<file path="config.mk">
export PLATFORM = ihp-sg13g2
export DESIGN_NAME = ble_config_loader
export DESIGN_NICKNAME = d
export VERILOG_FILES = /design/src/rtl/fpga_cfg_pkg.sv /design/src/rtl/cfg_shift_reg.sv /design/src/rtl/ble_config_loader.sv
export SDC_FILE = /design/constraint.sdc
export NUM_CORES = 1
export LEC_CHECK = 0
export ABC_CLOCK_PERIOD_IN_PS = 6700
export BUFFER_PORTS_ARGS = -buffer_cell sg13g2_buf_2
export CAP_MARGIN = 5
export CORE_MARGIN = 35
export CORE_UTILIZATION = 35
export DETAILED_ROUTE_END_ITERATION = 10
export SYNTH_ARGS = -nofsm -noshare
export SYNTH_HDL_FRONTEND = slang
export SYNTH_SLANG_ARGS = --single-unit
</file>
<file path="constraint.sdc">
create_clock -name clk -period 6.7 [get_ports clk]
set_clock_uncertainty 0.15 [all_clocks]
set_input_delay 0 -clock clk [delete_from_list [all_inputs] [get_ports clk]]
set_output_delay 0 -clock clk [all_outputs]
set_load 0.05 [all_outputs]
</file>
<file path="src/rtl/fpga_cfg_pkg.sv">
// Shared configuration-path definitions: LUT/frame geometry and loader FSM states.
package fpga_cfg_pkg;

  localparam int unsigned LUT_BITS   = 16;
  localparam int unsigned FRAME_BITS = LUT_BITS + 1;

  typedef enum logic [2:0] {
    IDLE,
    LOAD,
    PARITY,
    COMMIT,
    ERROR
  } cfg_state_t;

endpackage

</file>
<file path="src/rtl/cfg_shift_reg.sv">
// Shadow register for the serial bitstream: shifts left, new bit enters at LSB.
module cfg_shift_reg #(
  parameter int unsigned WIDTH = 34
) (
  input  logic             clk,
  input  logic             reset,
  input  logic             shift_en,
  input  logic             din,
  output logic [WIDTH-1:0] q
);

  always_ff @(posedge clk or posedge reset) begin
    if (reset) begin
      q <= '0;
    end else if (shift_en) begin
      q <= {q[WIDTH-2:0], din};
    end
  end

endmodule

</file>
<file path="src/rtl/ble_config_loader.sv">
// Serial BLE configuration loader with atomic commit to the active LUT/FF-bypass registers.
// Optional trailing even-parity bit and ERROR path enabled by defining CFG_PARITY_EN.
module ble_config_loader
  import fpga_cfg_pkg::*;
#(
  parameter int unsigned NUM_BLE = 9
) (
  input  logic                        clk,
  input  logic                        reset,
  input  logic                        cfg_start,
  input  logic                        cfg_bit,
  input  logic                        cfg_valid,
  output logic                        cfg_ready,
  output logic [NUM_BLE*LUT_BITS-1:0] lut_cfg,
  output logic [NUM_BLE-1:0]          ff_sel,
  output logic                        busy,
  output logic                        cfg_done,
  output logic                        cfg_err
);

  localparam int unsigned TOTAL_BITS = NUM_BLE * FRAME_BITS;
  localparam int unsigned CNT_W      = $clog2(TOTAL_BITS + 1);
  localparam logic [CNT_W-1:0] LAST_BIT = CNT_W'(TOTAL_BITS - 1);

  cfg_state_t             state, state_n;
  logic [CNT_W-1:0]       cnt, cnt_n;
  logic [TOTAL_BITS-1:0]  shadow;
  logic                   shift_en;
  logic                   commit;

  cfg_shift_reg #(
    .WIDTH (TOTAL_BITS)
  ) u_shift (
    .clk      (clk),
    .reset    (reset),
    .shift_en (shift_en),
    .din      (cfg_bit),
    .q        (shadow)
  );

`ifdef CFG_PARITY_EN
  // Shadow holds all data bits; the parity bit is checked on the fly, never stored.
  logic parity_ok;
  assign parity_ok = ~(^shadow ^ cfg_bit);
`endif

  always_ff @(posedge clk or posedge reset) begin
    if (reset) begin
      state <= IDLE;
      cnt   <= '0;
    end else begin
      state <= state_n;
      cnt   <= cnt_n;
    end
  end

  always_comb begin
    state_n  = state;
    cnt_n    = cnt;
    shift_en = 1'b0;
    commit   = 1'b0;
    cfg_done = 1'b0;
    cfg_err  = 1'b0;
    busy     = (state != IDLE);
`ifdef CFG_PARITY_EN
    cfg_ready = (state == LOAD) || (state == PARITY);
`else
    cfg_ready = (state == LOAD);
`endif
    case (state)
      IDLE: begin
        if (cfg_start) begin
          state_n = LOAD;
          cnt_n   = '0;
        end
      end
      LOAD: begin
        // A restart wins over a bit offered in the same cycle; that bit is dropped.
        if (cfg_start) begin
          cnt_n = '0;
        end else if (cfg_valid) begin
          shift_en = 1'b1;
          cnt_n    = cnt + 1'b1;
          if (cnt == LAST_BIT) begin
`ifdef CFG_PARITY_EN
            state_n = PARITY;
`else
            state_n = COMMIT;
`endif
          end
        end
      end
`ifdef CFG_PARITY_EN
      PARITY: begin
        if (cfg_start) begin
          state_n = LOAD;
          cnt_n   = '0;
        end else if (cfg_valid) begin
          state_n = parity_ok ? COMMIT : ERROR;
        end
      end
      ERROR: begin
        cfg_err = 1'b1;
        state_n = IDLE;
      end
`endif
      COMMIT: begin
        commit   = 1'b1;
        cfg_done = 1'b1;
        state_n  = IDLE;
      end
      default: begin
        state_n = IDLE;
      end
    endcase
  end

  always_ff @(posedge clk or posedge reset) begin
    if (reset) begin
      lut_cfg <= '0;
      ff_sel  <= '0;
    end else if (commit) begin
      for (int unsigned i = 0; i < NUM_BLE; i++) begin
        lut_cfg[i*LUT_BITS +: LUT_BITS] <= shadow[i*FRAME_BITS +: LUT_BITS];
        ff_sel[i]                       <= shadow[i*FRAME_BITS + LUT_BITS];
      end
    end
  end

endmodule
</file>
### After elaboration in Yosys (flattened, before gate mapping)

Index checks and enable logic that the tools add are counted.

| storage, ports and cells | value |
|---|---|
| output and inout port bits | 157 |
| bits of input ports | 5 |
| bits in registers | 317 |

| operators by class | value |
|---|---|
| multiplexer cells | 13 |
| $add $sub $neg | 1 |
| equality and inequality tests | 8 |
| reduce and logical (&&, ||, !) cells | 5 |

Operators by type and width:

| cell | count |
|---|---|
| $mux W8 | 3 |
| $pmux W8 S2 | 1 |
| $mux W3 | 4 |
| $add A8 B1 Y8 const B | 1 |
| $eq A8 B8 Y1 const B | 1 |
| $ne A2 B2 Y1 const B | 3 |
| $pmux W3 S2 | 1 |
| $mux W1 | 4 |
| $reduce_and A4 Y1 | 1 |
| $eq A3 B1 Y1 const B | 1 |
| $eq A3 B2 Y1 const B | 1 |
| $logic_not A3 Y1 | 1 |
| $ne A3 B3 Y1 const B | 1 |
| $reduce_and A3 Y1 | 1 |
| $reduce_bool A3 Y1 | 1 |
| $ne A2 B1 Y1 const B | 1 |
| $reduce_bool A2 Y1 | 1 |

### Longest topological paths before layout

Gate-level depths: netlist of run 1.

| depth | value |
|---|---|
| word-level depth | 5 |
| gate-level depth with buffers | 8 |
| mapped depth without buffers | 4 |

### By module

Synthesis of run 1 repeated with hierarchy kept, for this count alone.

| second synthesis, totals | value |
|---|---|
| cell total of the unflattened synthesis | 714 |
| area total of the unflattened synthesis | 22,837.9 um^2 |

By module, submodules not included:

| module | sequential area each (um^2) | area each (um^2) | cells each | instances |
|---|---|---|---|---|
| ble_config_loader | 7,985.2 | 11,958.7 | 390 | 1 |
| cfg_shift_reg | 7,495.3 | 10,879.1 | 324 | 1 |

### Worst setup path after synthesis of run 1

No wires, ideal clock.

| timing path | value |
|---|---|
| kind | register to register |
| from | register state[0] |
| to | register u_shift.q[10] |
| arrival | 1.078 ns |
| period minus slack after synthesis | 1.349 ns |
| path slack | 5.351 ns |
| path buffers | 3 |
| cell stages (with the launch flop) | 8 |
| cells stage by stage | dfrbpq_1 -> nor2b_2 -> nand2_2 -> nor2_2 -> buf_8 -> buf_16 -> buf_16 -> mux2_1 |

| between the ends | value |
|---|---|
| longest elaborated chain between the ends | 2 |

Ends and longest elaborated chain:

| what | RTL line | text |
|---|---|---|
| from (decl) | ble_config_loader.sv:25 | `cfg_state_t state, state_n;` |
| from (signal assigned) | ble_config_loader.sv:52 | `state <= state_n;` |
| $eq A3 B1 Y1 | -- |  |
| net cfg_ready | ble_config_loader.sv:13 | `output logic cfg_ready,` |
| $mux W1 | ble_config_loader.sv:70 | `case (state)` |
| to (signal assigned) | cfg_shift_reg.sv:16 | `q <= {q[WIDTH-2:0], din};` |
| to (decl) | cfg_shift_reg.sv:9 | `output logic [WIDTH-1:0] q` |

The timed path passes the listed nets, and every way through them passes these cells.
A chain may end at the register's enable or synchronous reset.

### Worst setup path after layout of run 1

| timing path | value |
|---|---|
| from | register state[0] |
| to | register u_shift.q[70] |

| between the ends | value |
|---|---|
| longest elaborated chain between the ends | 2 |

Ends and longest elaborated chain:

| what | RTL line |
|---|---|
| $eq A3 B1 Y1 | ble_config_loader.sv:70 |
| $mux W1 | ble_config_loader.sv:70 |

No other way between the ends.

==> qor.txt, run 1 <==
result of the run -> finished, final reports clean
max-cap violation count -> 0
DP Worst Slack -> 4.44 ns
kind of cell with the highest combined delay on the critical path -> buffers and inverters
crit share post-route -> 0.331
final antenna diode count -> 0
die width -> 322 um
Yosys reg bits -> 316
Pwr per Cell Area -> 163 nW/um^2
hold_sp -> cfg_bit
drt via density -> 6.18
via total after detailed routing -> 6071
Yosys warning count -> 1
Die Y -> 322 um
std cell rows -> 66
GRT Total Usage -> 0.0453
crit start category -> flip-flop
final count of pins violating max slew -> 0
final setup vio count -> 0
CP cell instances -> nor2b_2, nand2_2, nor2_2, buf_1, buf_1, buf_1, buf_1, buf_1, mux2_1
clock period minus final worst setup slack -> 2.22 ns
DR iter-0 viols -> 204
share of final-layout standard cells stronger than drive strength 1 -> 0.218
post-detail-place hpwl -> 27.6 mm
Yosys top cell area share -> 0.695
Arr. time, crit path -> 2.24 ns
number of antenna violations at the first check in global routing -> 0
routed wire length per instance -> 37.0 um
clock root buffer master -> buf_8
Top FF cell, synth -> dfrbpq_1
area of the die -> 104000 sq um
TritonCTS clock tree -> built
Layout Nets -> 988
worst slew margin relative to its limit -> 0.898
number of buffers on the longest clock path -> 3
post-route standard cell area excluding fillers -> 25800 sq um
final WL -> 36.3 mm
CP bufs+invs -> 5
number of instances in the synthesized netlist -> 706
Hold Fails Final Rpt -> 0
first-pass GRT wire length -> 54.2 mm
first-pass iteration count of the detailed router -> 4
maximum resistive drop on vdd -> 2110 uV
total overflow reported by the global router -> 0
Critical R2R Launch -> state[0]$_DFFE_PP0P_
count of distinct cell types in the synthesized netlist -> 28
Achievable Freq -> 451 MHz
cells taking the most area after synthesis -> dfrbpq_1, mux2_1, buf_16
placer's final routability congestion estimate -> 0.520
pin count of the biggest net entering global routing -> 9
path category of the worst min-delay check -> in -> reg
required arrival time at the worst endpoint -> 6.73 ns
vias in the first global route -> 7030
measured slew at the worst slew-check pin -> 0.255 ns
fin worst setup slack -> 4.48 ns
Clock Sinks -> 316
delay contributed by the slowest stage of the critical path -> 0.24 ns
Slowest cell on crit path -> buf_1
effective utilization at floorplan -> 0.354
clock slew seen by the registers of the worst setup and hold paths -> 0.03 ns
unrepaired setup endpoints after global routing -> no
library cell with the highest instance count after synthesis -> dfrbpq_1
post-synthesis cell type with the largest combined area -> dfrbpq_1
post-CTS setup buffer count -> 0
sum of negative setup slack -> 0 ns
deepest level of the CTS H-tree -> 3
number of max-fanout violations in the final report -> 0
Avg Inst Size Synth -> 31.6 sq um
Setup CP Type -> reg -> reg
Placement Cell Area -> 23700 sq um
fraction of the yosys area taken by sequential cells -> 0.695
remaining routing DRC violations -> 0
category of the worst setup path capture point -> flip-flop
leakage power figure -> 2510 nW
post-synthesis instance area -> 22300 sq um
Syn-to-layout area delta -> 15.7%
Routed Antenna Nets -> 0
Core Area -> 62900 sq um
tap cell count -> 0
startpoint of the most critical setup path -> state[0]$_DFFE_PP0P_
Top Ports -> 162
cell types with the highest counts after synthesis -> dfrbpq_1, mux2_1, buf_2
Final Total Pwr -> 4.21 mW
worst-case hold slack -> 0.113 ns
net count after synthesis -> 711
IO buf count -> 160
most common cell type on the critical path -> buf_1
number of buffers added by the clock tree synthesis step -> 49
maximum fanout along the worst path -> 8
Worst-Skew Late Latency -> 0.30 ns
## layer usage
layer	vias to the layer above	track usage	wire [um]
Metal5	-	0	0
Metal4	0	0	9
Metal3	2	0.0810	17700
Metal2	2754	0.102	18600
Metal1	3315	-	-
## final timing paths
kind / end / slack, ns / cells past startpoint
min: u_shift.q[0]$_DFFE_PP0P_ / 0.11 / 3
max in group asynchronous: lut_cfg[85]$_DFFE_PP0P_ / 4.77 / 9
max reg2reg: u_shift.q[70]$_DFFE_PP0P_ / 4.48 / 9
min in group asynchronous: lut_cfg[15]$_DFFE_PP0P_ / 0.17 / 3
max: u_shift.q[70]$_DFFE_PP0P_ / 4.48 / 9
min reg2reg: lut_cfg[52]$_DFFE_PP0P_ / 0.16 / 1
## sequential cells by signal, indices dropped and copies added (netlist names)
signal / cells
lut_cfg: 144
ff_sel: 9
state: 2
cnt: 8
u_shift.q: 153
## tightest hold or removal path, stage by stage
cell and delay [ns]:
dlygate4sd3_1 0.35, buf_2 0.07, mux2_1 0.08
## logic make-up after synthesis
logic type / after synthesis / share of synthesized area
simple gates: 30 / 0.0130
flops: 316 / 0.695
buf+inv: 43 / 0.0367
mux: 307 / 0.250
xor+xnor: 6 / 0.00391
other cells: 1 / 0.000326
compound gates: 3 / 0.00122
## metrics by stage
step | std cells | utilization
global route | 982 | 0.410
detailed placement | 927 | 0.376
global placement | 927 | 0.376
floorplan | 706 | -
finish | 982 | 0.410
CTS | 982 | 0.410
## power breakdown
group / switching, mW / internal (mW) / total (mW)
logic: 0.0433 / 0.0459 / 0.0893
clock network: 0.526 / 0.965 / 1.49
registers: 0.0221 / 2.61 / 2.63
## layout make-up
class / instances / area, sq um
fillers: 3566 / 37100
tie cells: 1 / 7.26
clock inverters: 1 / 10.9
inverters: 5 / 27.2
repair buffers: 264 / 2250
flip-flops and latches: 316 / 15500
multi-input cells: 346 / 5970
clock buffers: 49 / 2030
## cell usage in the layout (no fill, tap or decap), drive strengths merged
| master | Yosys | routed |
|---|---|---|
| a21oi | 1 | 1 |
| and3 | 1 | 1 |
| buf | 38 | 308 |
| dfrbpq | 316 | 316 |
| dlygate4sd3 | 0 | 5 |
| inv | 5 | 6 |
| mux2 | 307 | 307 |
| nand2 | 4 | 4 |
| nand3 | 1 | 1 |
| nand3b | 1 | 1 |
| nand4 | 1 | 1 |
| nor2 | 9 | 9 |
| nor2b | 4 | 4 |
| nor3 | 2 | 2 |
| nor4 | 4 | 4 |
| o21ai | 2 | 2 |
| or2 | 2 | 2 |
| or3 | 1 | 1 |
| tielo | 1 | 1 |
| xnor2 | 5 | 5 |
| xor2 | 1 | 1 |
## what timing repair did
action                                 CTS  global route
gates resized for setup                  0             0
hold buffers                             5             0
endpoints found under the hold margin   14             0
Note: power is estimated with default switching activity, not from simulation.
==> inputs of run 2 (changes only) <==
--- a/config.mk
+++ b/config.mk
@@ -5,7 +5,8 @@
 export SDC_FILE = /design/constraint.sdc
 export NUM_CORES = 1
 export LEC_CHECK = 0
-export ABC_CLOCK_PERIOD_IN_PS = 6700
+export ABC_AREA = 1
+export ABC_CLOCK_PERIOD_IN_PS = 1840
 export BUFFER_PORTS_ARGS = -buffer_cell sg13g2_buf_2
 export CAP_MARGIN = 5
 export CORE_MARGIN = 35
==> constraint.sdc (replaced) <==
create_clock -name clk -period 1.84 [get_ports clk]
set_clock_uncertainty 0.15 [all_clocks]
set_input_delay 0 -clock clk [delete_from_list [all_inputs] [get_ports clk]]
set_output_delay 0 -clock clk [all_outputs]
set_load 0.05 [all_outputs]
==> qor.txt, run 2 <==
result of the run -> finished, final reports clean (unchanged)
r2r setup slk -> 0.51 ns (was 4.48 ns)
startpoint of the most critical setup path -> state[0]$_DFFE_PP0P_ (unchanged)
TritonCTS clock tree -> built (unchanged)
Setup crit end -> u_shift.q[32]$_DFFE_PP0P_ (was u_shift.q[70]$_DFFE_PP0P_)
cells on worst reg2reg path -> 7 (was 9)
first-pass GRT wire length -> 63.9 mm (was 54.2 mm)
Critical R2R Launch -> state[0]$_DFFE_PP0P_ (unchanged)
deepest level of the CTS H-tree -> 3 (unchanged)
fin worst setup slack -> 0.510 ns (was 4.48 ns)
via total after detailed routing -> 8699 (was 6071)
most frequent cells in the layout -> dfrbpq_1, nand2_1, o21ai_1 (was dfrbpq_1, mux2_1, buf_2)
final cell utilization of the core -> 0.419 (was 0.410)
Switch Pwr -> 2.76 mW (was 0.592 mW)
number of gates resized after cts -> 0 (unchanged)
std cell rows -> 66 (unchanged)
category of the worst setup path capture point -> flip-flop (unchanged)
unrepaired setup endpoints after global routing -> no (unchanged)
Reg with most FFs -> u_shift.q (unchanged)
Top FF cell, synth -> dfrbpq_1 (unchanged)
post-detail-place hpwl -> 32.2 mm (was 27.6 mm)
final WL -> 41.5 mm (was 36.3 mm)
DR iter-0 viols -> 261 (was 204)
Core Area -> 63700 sq um (was 62900 sq um)
Yosys reg bits -> 316 (unchanged)
number of buffers on the longest clock path -> 3 (unchanged)
Setup CP Type -> reg -> reg (unchanged)
IO buf count -> 160 (unchanged)
Avg Inst Size Synth -> 18.9 sq um (was 31.6 sq um)
final count of pins violating max slew -> 0 (unchanged)
Top Ports -> 162 (unchanged)
number of buffers added by the clock tree synthesis step -> 49 (unchanged)
switching part of the total power -> 0.164 (was 0.140)
Pwr per Cell Area -> 629 nW/um^2 (was 163 nW/um^2)
max-cap violation count -> 0 (unchanged)
vias in the first global route -> 9404 (was 7030)
number of instances in the synthesized netlist -> 1206 (was 706)
DP Worst Slack -> 0.511 ns (was 4.44 ns)
share of total power in sequential cells -> 0.623 (was 0.624)
worst-case hold slack -> 0.101 ns (was 0.113 ns)
largest registers -> u_shift.q x153, lut_cfg x144, ff_sel x9 (unchanged)
cell types with the highest counts after synthesis -> dfrbpq_1, nand2_1, o21ai_1 (was dfrbpq_1, mux2_1, buf_2)
Achievable Freq -> 752 MHz (was 451 MHz)
post-synthesis instance area -> 22900 sq um (was 22300 sq um)
internal power consumption -> 14.0 mW (was 3.62 mW)
clock root buffer master -> buf_8 (unchanged)
crit share post-route -> 0.723 (was 0.331)
Worst-Skew Late Latency -> 0.31 ns (was 0.30 ns)
die width -> 326 um (was 322 um)
Hold Fails Final Rpt -> 0 (unchanged)
clock period minus final worst setup slack -> 1.33 ns (was 2.22 ns)
drt via density -> 5.70 (was 6.18)
clock slew seen by the registers of the worst setup and hold paths -> 0.03 ns (about the same)
total overflow reported by the global router -> 0 (unchanged)
post-route standard cell area excluding fillers -> 26700 sq um (was 25800 sq um)
share of final-layout standard cells stronger than drive strength 1 -> 0.153 (was 0.218)
Die Y -> 326 um (was 322 um)
Placement Cell Area -> 24600 sq um (was 23700 sq um)
number of flip-flops in the largest register -> 153 (unchanged)
Routed Antenna Nets -> 0 (unchanged)
placer's final routability congestion estimate -> 0.528 (was 0.520)
first-pass iteration count of the detailed router -> 4 (unchanged)
Layout Nets -> 1531 (was 988)
leakage power figure -> 2480 nW (was 2510 nW)
worst slew margin relative to its limit -> 0.906 (was 0.898)
maximum resistive drop on vdd -> 9860 uV (was 2110 uV)
number of antenna violations at the first check in global routing -> 0 (unchanged)
pin count of the biggest net entering global routing -> 9 (unchanged)
relative contribution of combinational cells to total power -> 0.053 (was 0.021)
Arr. time, crit path -> 1.35 ns (was 2.24 ns)
effective utilization at floorplan -> 0.359 (was 0.354)
Yosys top cell area share -> 0.677 (was 0.695)
crit start category -> flip-flop (unchanged)
required arrival time at the worst endpoint -> 1.86 ns (was 6.73 ns)
tap cell count -> 0 (unchanged)
Yosys warning count -> 1 (unchanged)
fraction of the yosys area taken by sequential cells -> 0.677 (was 0.695)
final antenna diode count -> 0 (unchanged)
sum of negative setup slack -> 0 ns (unchanged)
library cell with the highest instance count after synthesis -> dfrbpq_1 (unchanged)
measured slew at the worst slew-check pin -> 0.236 ns (was 0.255 ns)
reg-to-reg endpoint -> u_shift.q[32]$_DFFE_PP0P_ (was u_shift.q[70]$_DFFE_PP0P_)
cells taking the most area after synthesis -> dfrbpq_1, o21ai_1, nand2_1 (was dfrbpq_1, mux2_1, buf_16)
area of the die -> 106000 sq um (was 104000 sq um)
count of distinct cell types in the synthesized netlist -> 22 (was 28)
post-synthesis cell type with the largest combined area -> dfrbpq_1 (unchanged)
number of max-fanout violations in the final report -> 0 (unchanged)
Clock Sinks -> 316 (unchanged)
maximum fanout along the worst path -> 8 (unchanged)
path category of the worst min-delay check -> in -> reg (unchanged)
net count after synthesis -> 1211 (was 711)
Syn-to-layout area delta -> 16.8% (was 15.7%)
remaining routing DRC violations -> 0 (unchanged)
most common cell after layout, fill and taps aside -> dfrbpq_1 (unchanged)
GRT Total Usage -> 0.0507 (was 0.0453)
share of total power in the clock network -> 0.324 (was 0.354)
routed wire length per instance -> 27.2 um (was 37.0 um)
final setup vio count -> 0 (unchanged)
==> run 2: timing repair <==
action,in CTS,in global routing
setup buffers,0,0
hold endpoints to repair,27,0
hold buffers,5,0
==> run 2: area by class of cell <==
class                      instances  area [sq um]
clock buffer                      49          2030
clock inverter                     1          10.9
fill                            3790         37000
inverter                         163           894
multi-input combinational        657          5410
sequential                       316         15500
tie                                1          7.26
timing repair buffer             338          2860
==> run 2: power by group through the flow <==
stage          Clock [mW]  Combinational [mW]  Sequential, mW
6_report             5.44               0.889            10.5
5_1_grt              5.76                1.03            10.5
4_1_cts              5.53               0.909            10.5
3_5_place_dp            0               0.891            10.5
3_3_place_gp            0               0.863            10.5
2_1_floorplan           0               0.676            10.5
==> run 2: worst min-delay path by stage <==
stage	slack [ns]	cells after the start	to	start
2_1_floorplan	-0.06	2	state[1]$_DFFE_PP0P_	cfg_valid
3_3_place_gp	0.03	3	u_shift.q[0]$_DFFE_PP0P_	cfg_bit
3_5_place_dp	0.04	3	u_shift.q[0]$_DFFE_PP0P_	cfg_bit
4_1_cts	0.06	4	u_shift.q[0]$_DFFE_PP0P_	cfg_bit
5_1_grt	0.07	4	u_shift.q[0]$_DFFE_PP0P_	cfg_bit
6_report	0.10	4	u_shift.q[0]$_DFFE_PP0P_	cfg_bit
==> run 2: cell families (layout without fill, tap and decap cells) <==
family / count (synthesis) / in the layout / share of synthesized area
AO/OA/AOI/OAI: 310 / 310 / 0.123
buffers and inverters: 232 / 551 / 0.0854
multiplexers: 1 / 1 / 0.000794
flip-flops: 316 / 316 / 0.677
other: 1 / 1 / 0.000318
AND/OR/NAND/NOR: 346 / 346 / 0.113
==> run 2: metal layers <==
metal   track usage  routed length, um
Metal2        0.119              22100
Metal3       0.0866              19400
Metal4            0                 64
Metal5            0                  0
==> run 2: worst max-delay path, cell delays in order, from the launching register on <==
cell      delay (ns)
dfrbpq_1        0.20
inv_2           0.06
nor3_2          0.12
nand2_2         0.07
buf_2           0.15
buf_1           0.16
buf_1           0.17
o21ai_1         0.12
==> run 2: metrics by stage <==
step                total power, mW  cells
floorplan                      11.2   1206
global placement               11.4   1470
detailed placement             11.4   1470
CTS                            16.9   1525
global route                   17.3   1525
finish                         16.8   1525
==> inputs of run 3 (changes only) <==
--- a/config.mk
+++ b/config.mk
@@ -6,7 +6,7 @@
 export NUM_CORES = 1
 export LEC_CHECK = 0
 export ABC_AREA = 1
-export ABC_CLOCK_PERIOD_IN_PS = 1840
+export ABC_CLOCK_PERIOD_IN_PS = 1200
 export BUFFER_PORTS_ARGS = -buffer_cell sg13g2_buf_2
 export CAP_MARGIN = 5
 export CORE_MARGIN = 35
==> constraint.sdc (replaced) <==
create_clock -name clk -period 1.2 [get_ports clk]
set_clock_uncertainty 0.15 [all_clocks]
set_input_delay 0 -clock clk [delete_from_list [all_inputs] [get_ports clk]]
set_output_delay 0 -clock clk [all_outputs]
set_load 0.05 [all_outputs]
==> qor.txt, run 3 (synthesis results as in run 2) <==
number of max-fanout violations in the final report -> 0 (unchanged)
r2r setup slk -> 0.04 ns (was 0.51 ns)
path category of the worst min-delay check -> in -> reg (unchanged)
Slowest cell on crit path -> dfrbpq_2 (was dfrbpq_1)
share of total power in sequential cells -> 0.619 (was 0.623)
Reg with most FFs -> u_shift.q (unchanged)
remaining routing DRC violations -> 0 (unchanged)
cells on worst reg2reg path -> 7 (unchanged)
required arrival time at the worst endpoint -> 1.22 ns (was 1.86 ns)
worst slew margin relative to its limit -> 0.891 (was 0.906)
Worst-Skew Late Latency -> 0.31 ns (about the same)
relative contribution of combinational cells to total power -> 0.058 (was 0.053)
number of flip-flops in the largest register -> 153 (unchanged)
clock period minus final worst setup slack -> 1.16 ns (was 1.33 ns)
fin worst setup slack -> 0.0377 ns (was 0.510 ns)
combined area of the multi-input logic cells -> 5420 sq um (was 5410 sq um)
Detail Route Metal4 WL -> 114 um (was 64 um)
Critical R2R Launch -> state[0]$_DFFE_PP0P_ (unchanged)
unrepaired setup endpoints after global routing -> yes (was no)
Pwr per Cell Area -> 925 nW/um^2 (was 629 nW/um^2)
Arr. time, crit path -> 1.18 ns (was 1.35 ns)
Die Y -> 326 um (unchanged)
Core Area -> 63700 sq um (unchanged)
measured slew at the worst slew-check pin -> 0.272 ns (was 0.236 ns)
deepest level of the CTS H-tree -> 3 (unchanged)
clock root buffer master -> buf_8 (unchanged)
Setup crit end -> u_shift.q[116]$_DFFE_PP0P_ (was u_shift.q[32]$_DFFE_PP0P_)
most common cell type on the critical path -> buf_8 (was buf_1)
crit share post-route -> 0.969 (was 0.723)
internal power consumption -> 21.7 mW (was 14.0 mW)
final antenna diode count -> 0 (unchanged)
post-detail-place hpwl -> 32.3 mm (was 32.2 mm)
area of the die -> 106000 sq um (unchanged)
amount of wire on Metal3 after detailed routing -> 20.0 mm (was 19.4 mm)
first-pass GRT wire length -> 64.0 mm (was 63.9 mm)
total overflow reported by the global router -> 0 (unchanged)
maximum resistive drop on vdd -> 24800 uV (was 9860 uV)
TritonCTS clock tree -> built (unchanged)
Switch Pwr -> 4.28 mW (was 2.76 mW)
wire length the detailed router placed on Metal2 -> 22.3 mm (was 22.1 mm)
share of final-layout standard cells stronger than drive strength 1 -> 0.224 (was 0.153)
category of the worst setup path capture point -> flip-flop (unchanged)
Hold Fails Final Rpt -> 0 (unchanged)
Achievable Freq -> 860 MHz (was 752 MHz)
maximum fanout along the worst path -> 8 (unchanged)
die width -> 326 um (unchanged)
Setup CP Type -> reg -> reg (unchanged)
sum of negative setup slack -> 0 ns (unchanged)
DR iter-0 viols -> 259 (was 261)
crit start category -> flip-flop (unchanged)
Top Ports -> 162 (unchanged)
number of inserted filler cells in the final layout -> 3659 (was 3790)
most frequent cells in the layout -> nand2_1, dfrbpq_1, o21ai_1 (was dfrbpq_1, nand2_1, o21ai_1)
routed wire length per instance -> 27.4 um (was 27.2 um)
GRT Total Usage -> 0.0507 (unchanged)
final WL -> 42.3 mm (was 41.5 mm)
drt via density -> 5.70 (about the same)
final setup vio count -> 0 (unchanged)
number of buffers added by the clock tree synthesis step -> 49 (unchanged)
pin count of the biggest net entering global routing -> 9 (unchanged)
Routed Antenna Nets -> 0 (unchanged)
Clock Sinks -> 316 (unchanged)
number of buffers on the longest clock path -> 3 (unchanged)
sequential cell area -> 15500 sq um (about the same)
vias in the first global route -> 9336 (was 9404)
IO buf count -> 160 (unchanged)
max-cap violation count -> 0 (unchanged)
count of placed standard cells in the final layout, fillers left out -> 1545 (was 1525)
number of antenna violations at the first check in global routing -> 0 (unchanged)
std cell rows -> 66 (unchanged)
delay contributed by the slowest stage of the critical path -> 0.21 ns (was 0.20 ns)
via total after detailed routing -> 8811 (was 8699)
switching part of the total power -> 0.165 (was 0.164)
reg-to-reg endpoint -> u_shift.q[116]$_DFFE_PP0P_ (was u_shift.q[32]$_DFFE_PP0P_)
tap cell count -> 0 (unchanged)
CP cell instances -> inv_4, nor3_2, nand2_2, buf_8, buf_8, buf_4, o21ai_1 (was inv_2, nor3_2, nand2_2, buf_2, buf_1, buf_1, o21ai_1)
leakage power figure -> 2430 nW (was 2480 nW)
DP Worst Slack -> -0.00967 ns (was 0.511 ns)
final count of pins violating max slew -> 0 (unchanged)
largest registers -> u_shift.q x153, lut_cfg x144, ff_sel x9 (unchanged)
clock slew seen by the registers of the worst setup and hold paths -> 0.03 ns (about the same)
first-pass iteration count of the detailed router -> 4 (unchanged)
startpoint of the most critical setup path -> state[0]$_DFFE_PP0P_ (unchanged)
placer's final routability congestion estimate -> 0.527 (was 0.528)
Syn-to-layout area delta -> 22.8% (was 16.8%)
placed cells -> 1483 (was 1470)
Layout Nets -> 1551 (was 1531)
result of the run -> finished, final reports clean (unchanged)
effective utilization at floorplan -> 0.359 (unchanged)
share of total power in the clock network -> 0.323 (was 0.324)
==> run 3: cell types whose count changed in the layout (fill, tap and decap cells not counted), moves of 2 or more <==
cell	previous run	this run
buf_16	40	48
dfrbpq_2	0	2
buf_8	12	47
buf_4	1	37
buf_2	170	198
buf_1	159	72
dfrbpq_1	316	314
==> run 3: power groups by stage <==
stage | Combinational, mW | Clock (mW) | Sequential, mW
final | 1.51 | 8.38 | 16.1
after floorplan | 1.04 | 0 | 16.1
after CTS | 1.43 | 8.52 | 16.1
after detailed placement | 1.41 | 0 | 16.2
after global routing | 1.73 | 8.87 | 16.1
after global placement | 1.37 | 0 | 16.2
==> run 3: worst min path at each step <==
stage,start,endpoint,depth (start not counted)
2_1_floorplan,cfg_valid,state[1]$_DFFE_PP0P_,2
3_3_place_gp,cfg_bit,u_shift.q[0]$_DFFE_PP0P_,3
3_5_place_dp,cfg_bit,u_shift.q[0]$_DFFE_PP0P_,3
4_1_cts,cfg_bit,u_shift.q[0]$_DFFE_PP0P_,4
5_1_grt,cfg_bit,u_shift.q[0]$_DFFE_PP0P_,4
6_report,cfg_bit,u_shift.q[0]$_DFFE_PP0P_,4
==> run 3: timing repair <==
action | CTS | global route
setup buffers | 2 | 5
endpoints found under the setup margin | 10 | 151
hold endpoints to repair | 66 | 0
hold buffers | 5 | 0
pin swaps | 1 | 25
resized for setup | 9 | 95
==> run 3: per-layer routing <==
layer,up-vias,share of wire,GRT usage
Metal5,-,0,0
Metal4,0,0.0027,0
Metal3,36,0.47,0.0883
Metal2,4000,0.53,0.117
Metal1,4775,-,-
==> run 3: cell type report <==
cell class,instances,area share
timing repair buffer,358,0.150
clock buffer,49,0.0722
sequential,316,0.552
tie,1,0.000259
multi-input combinational,657,0.193
clock inverter,1,0.000388
inverter,163,0.0325
==> run 3: worst max-delay path: cells and delay by family (launching register included) <==
family / cells / cell delay (ns)
compound gates: 1 / 0.09
flops: 1 / 0.21
simple gates: 2 / 0.24
buf+inv: 4 / 0.33
==> run 3: metrics by stage <==
stage | utilization | power (mW) | instance area, sq um | hold slack, ns
after floorplan | - | 17.1 | 22900 | -0.0568
after global placement | 0.396 | 17.5 | 25200 | 0.0364
after detailed placement | 0.396 | 17.6 | 25200 | 0.0440
after CTS | 0.430 | 26.0 | 27400 | 0.0757
after global routing | 0.440 | 26.7 | 28100 | 0.0808
final | 0.440 | 25.9 | 28100 | 0.111
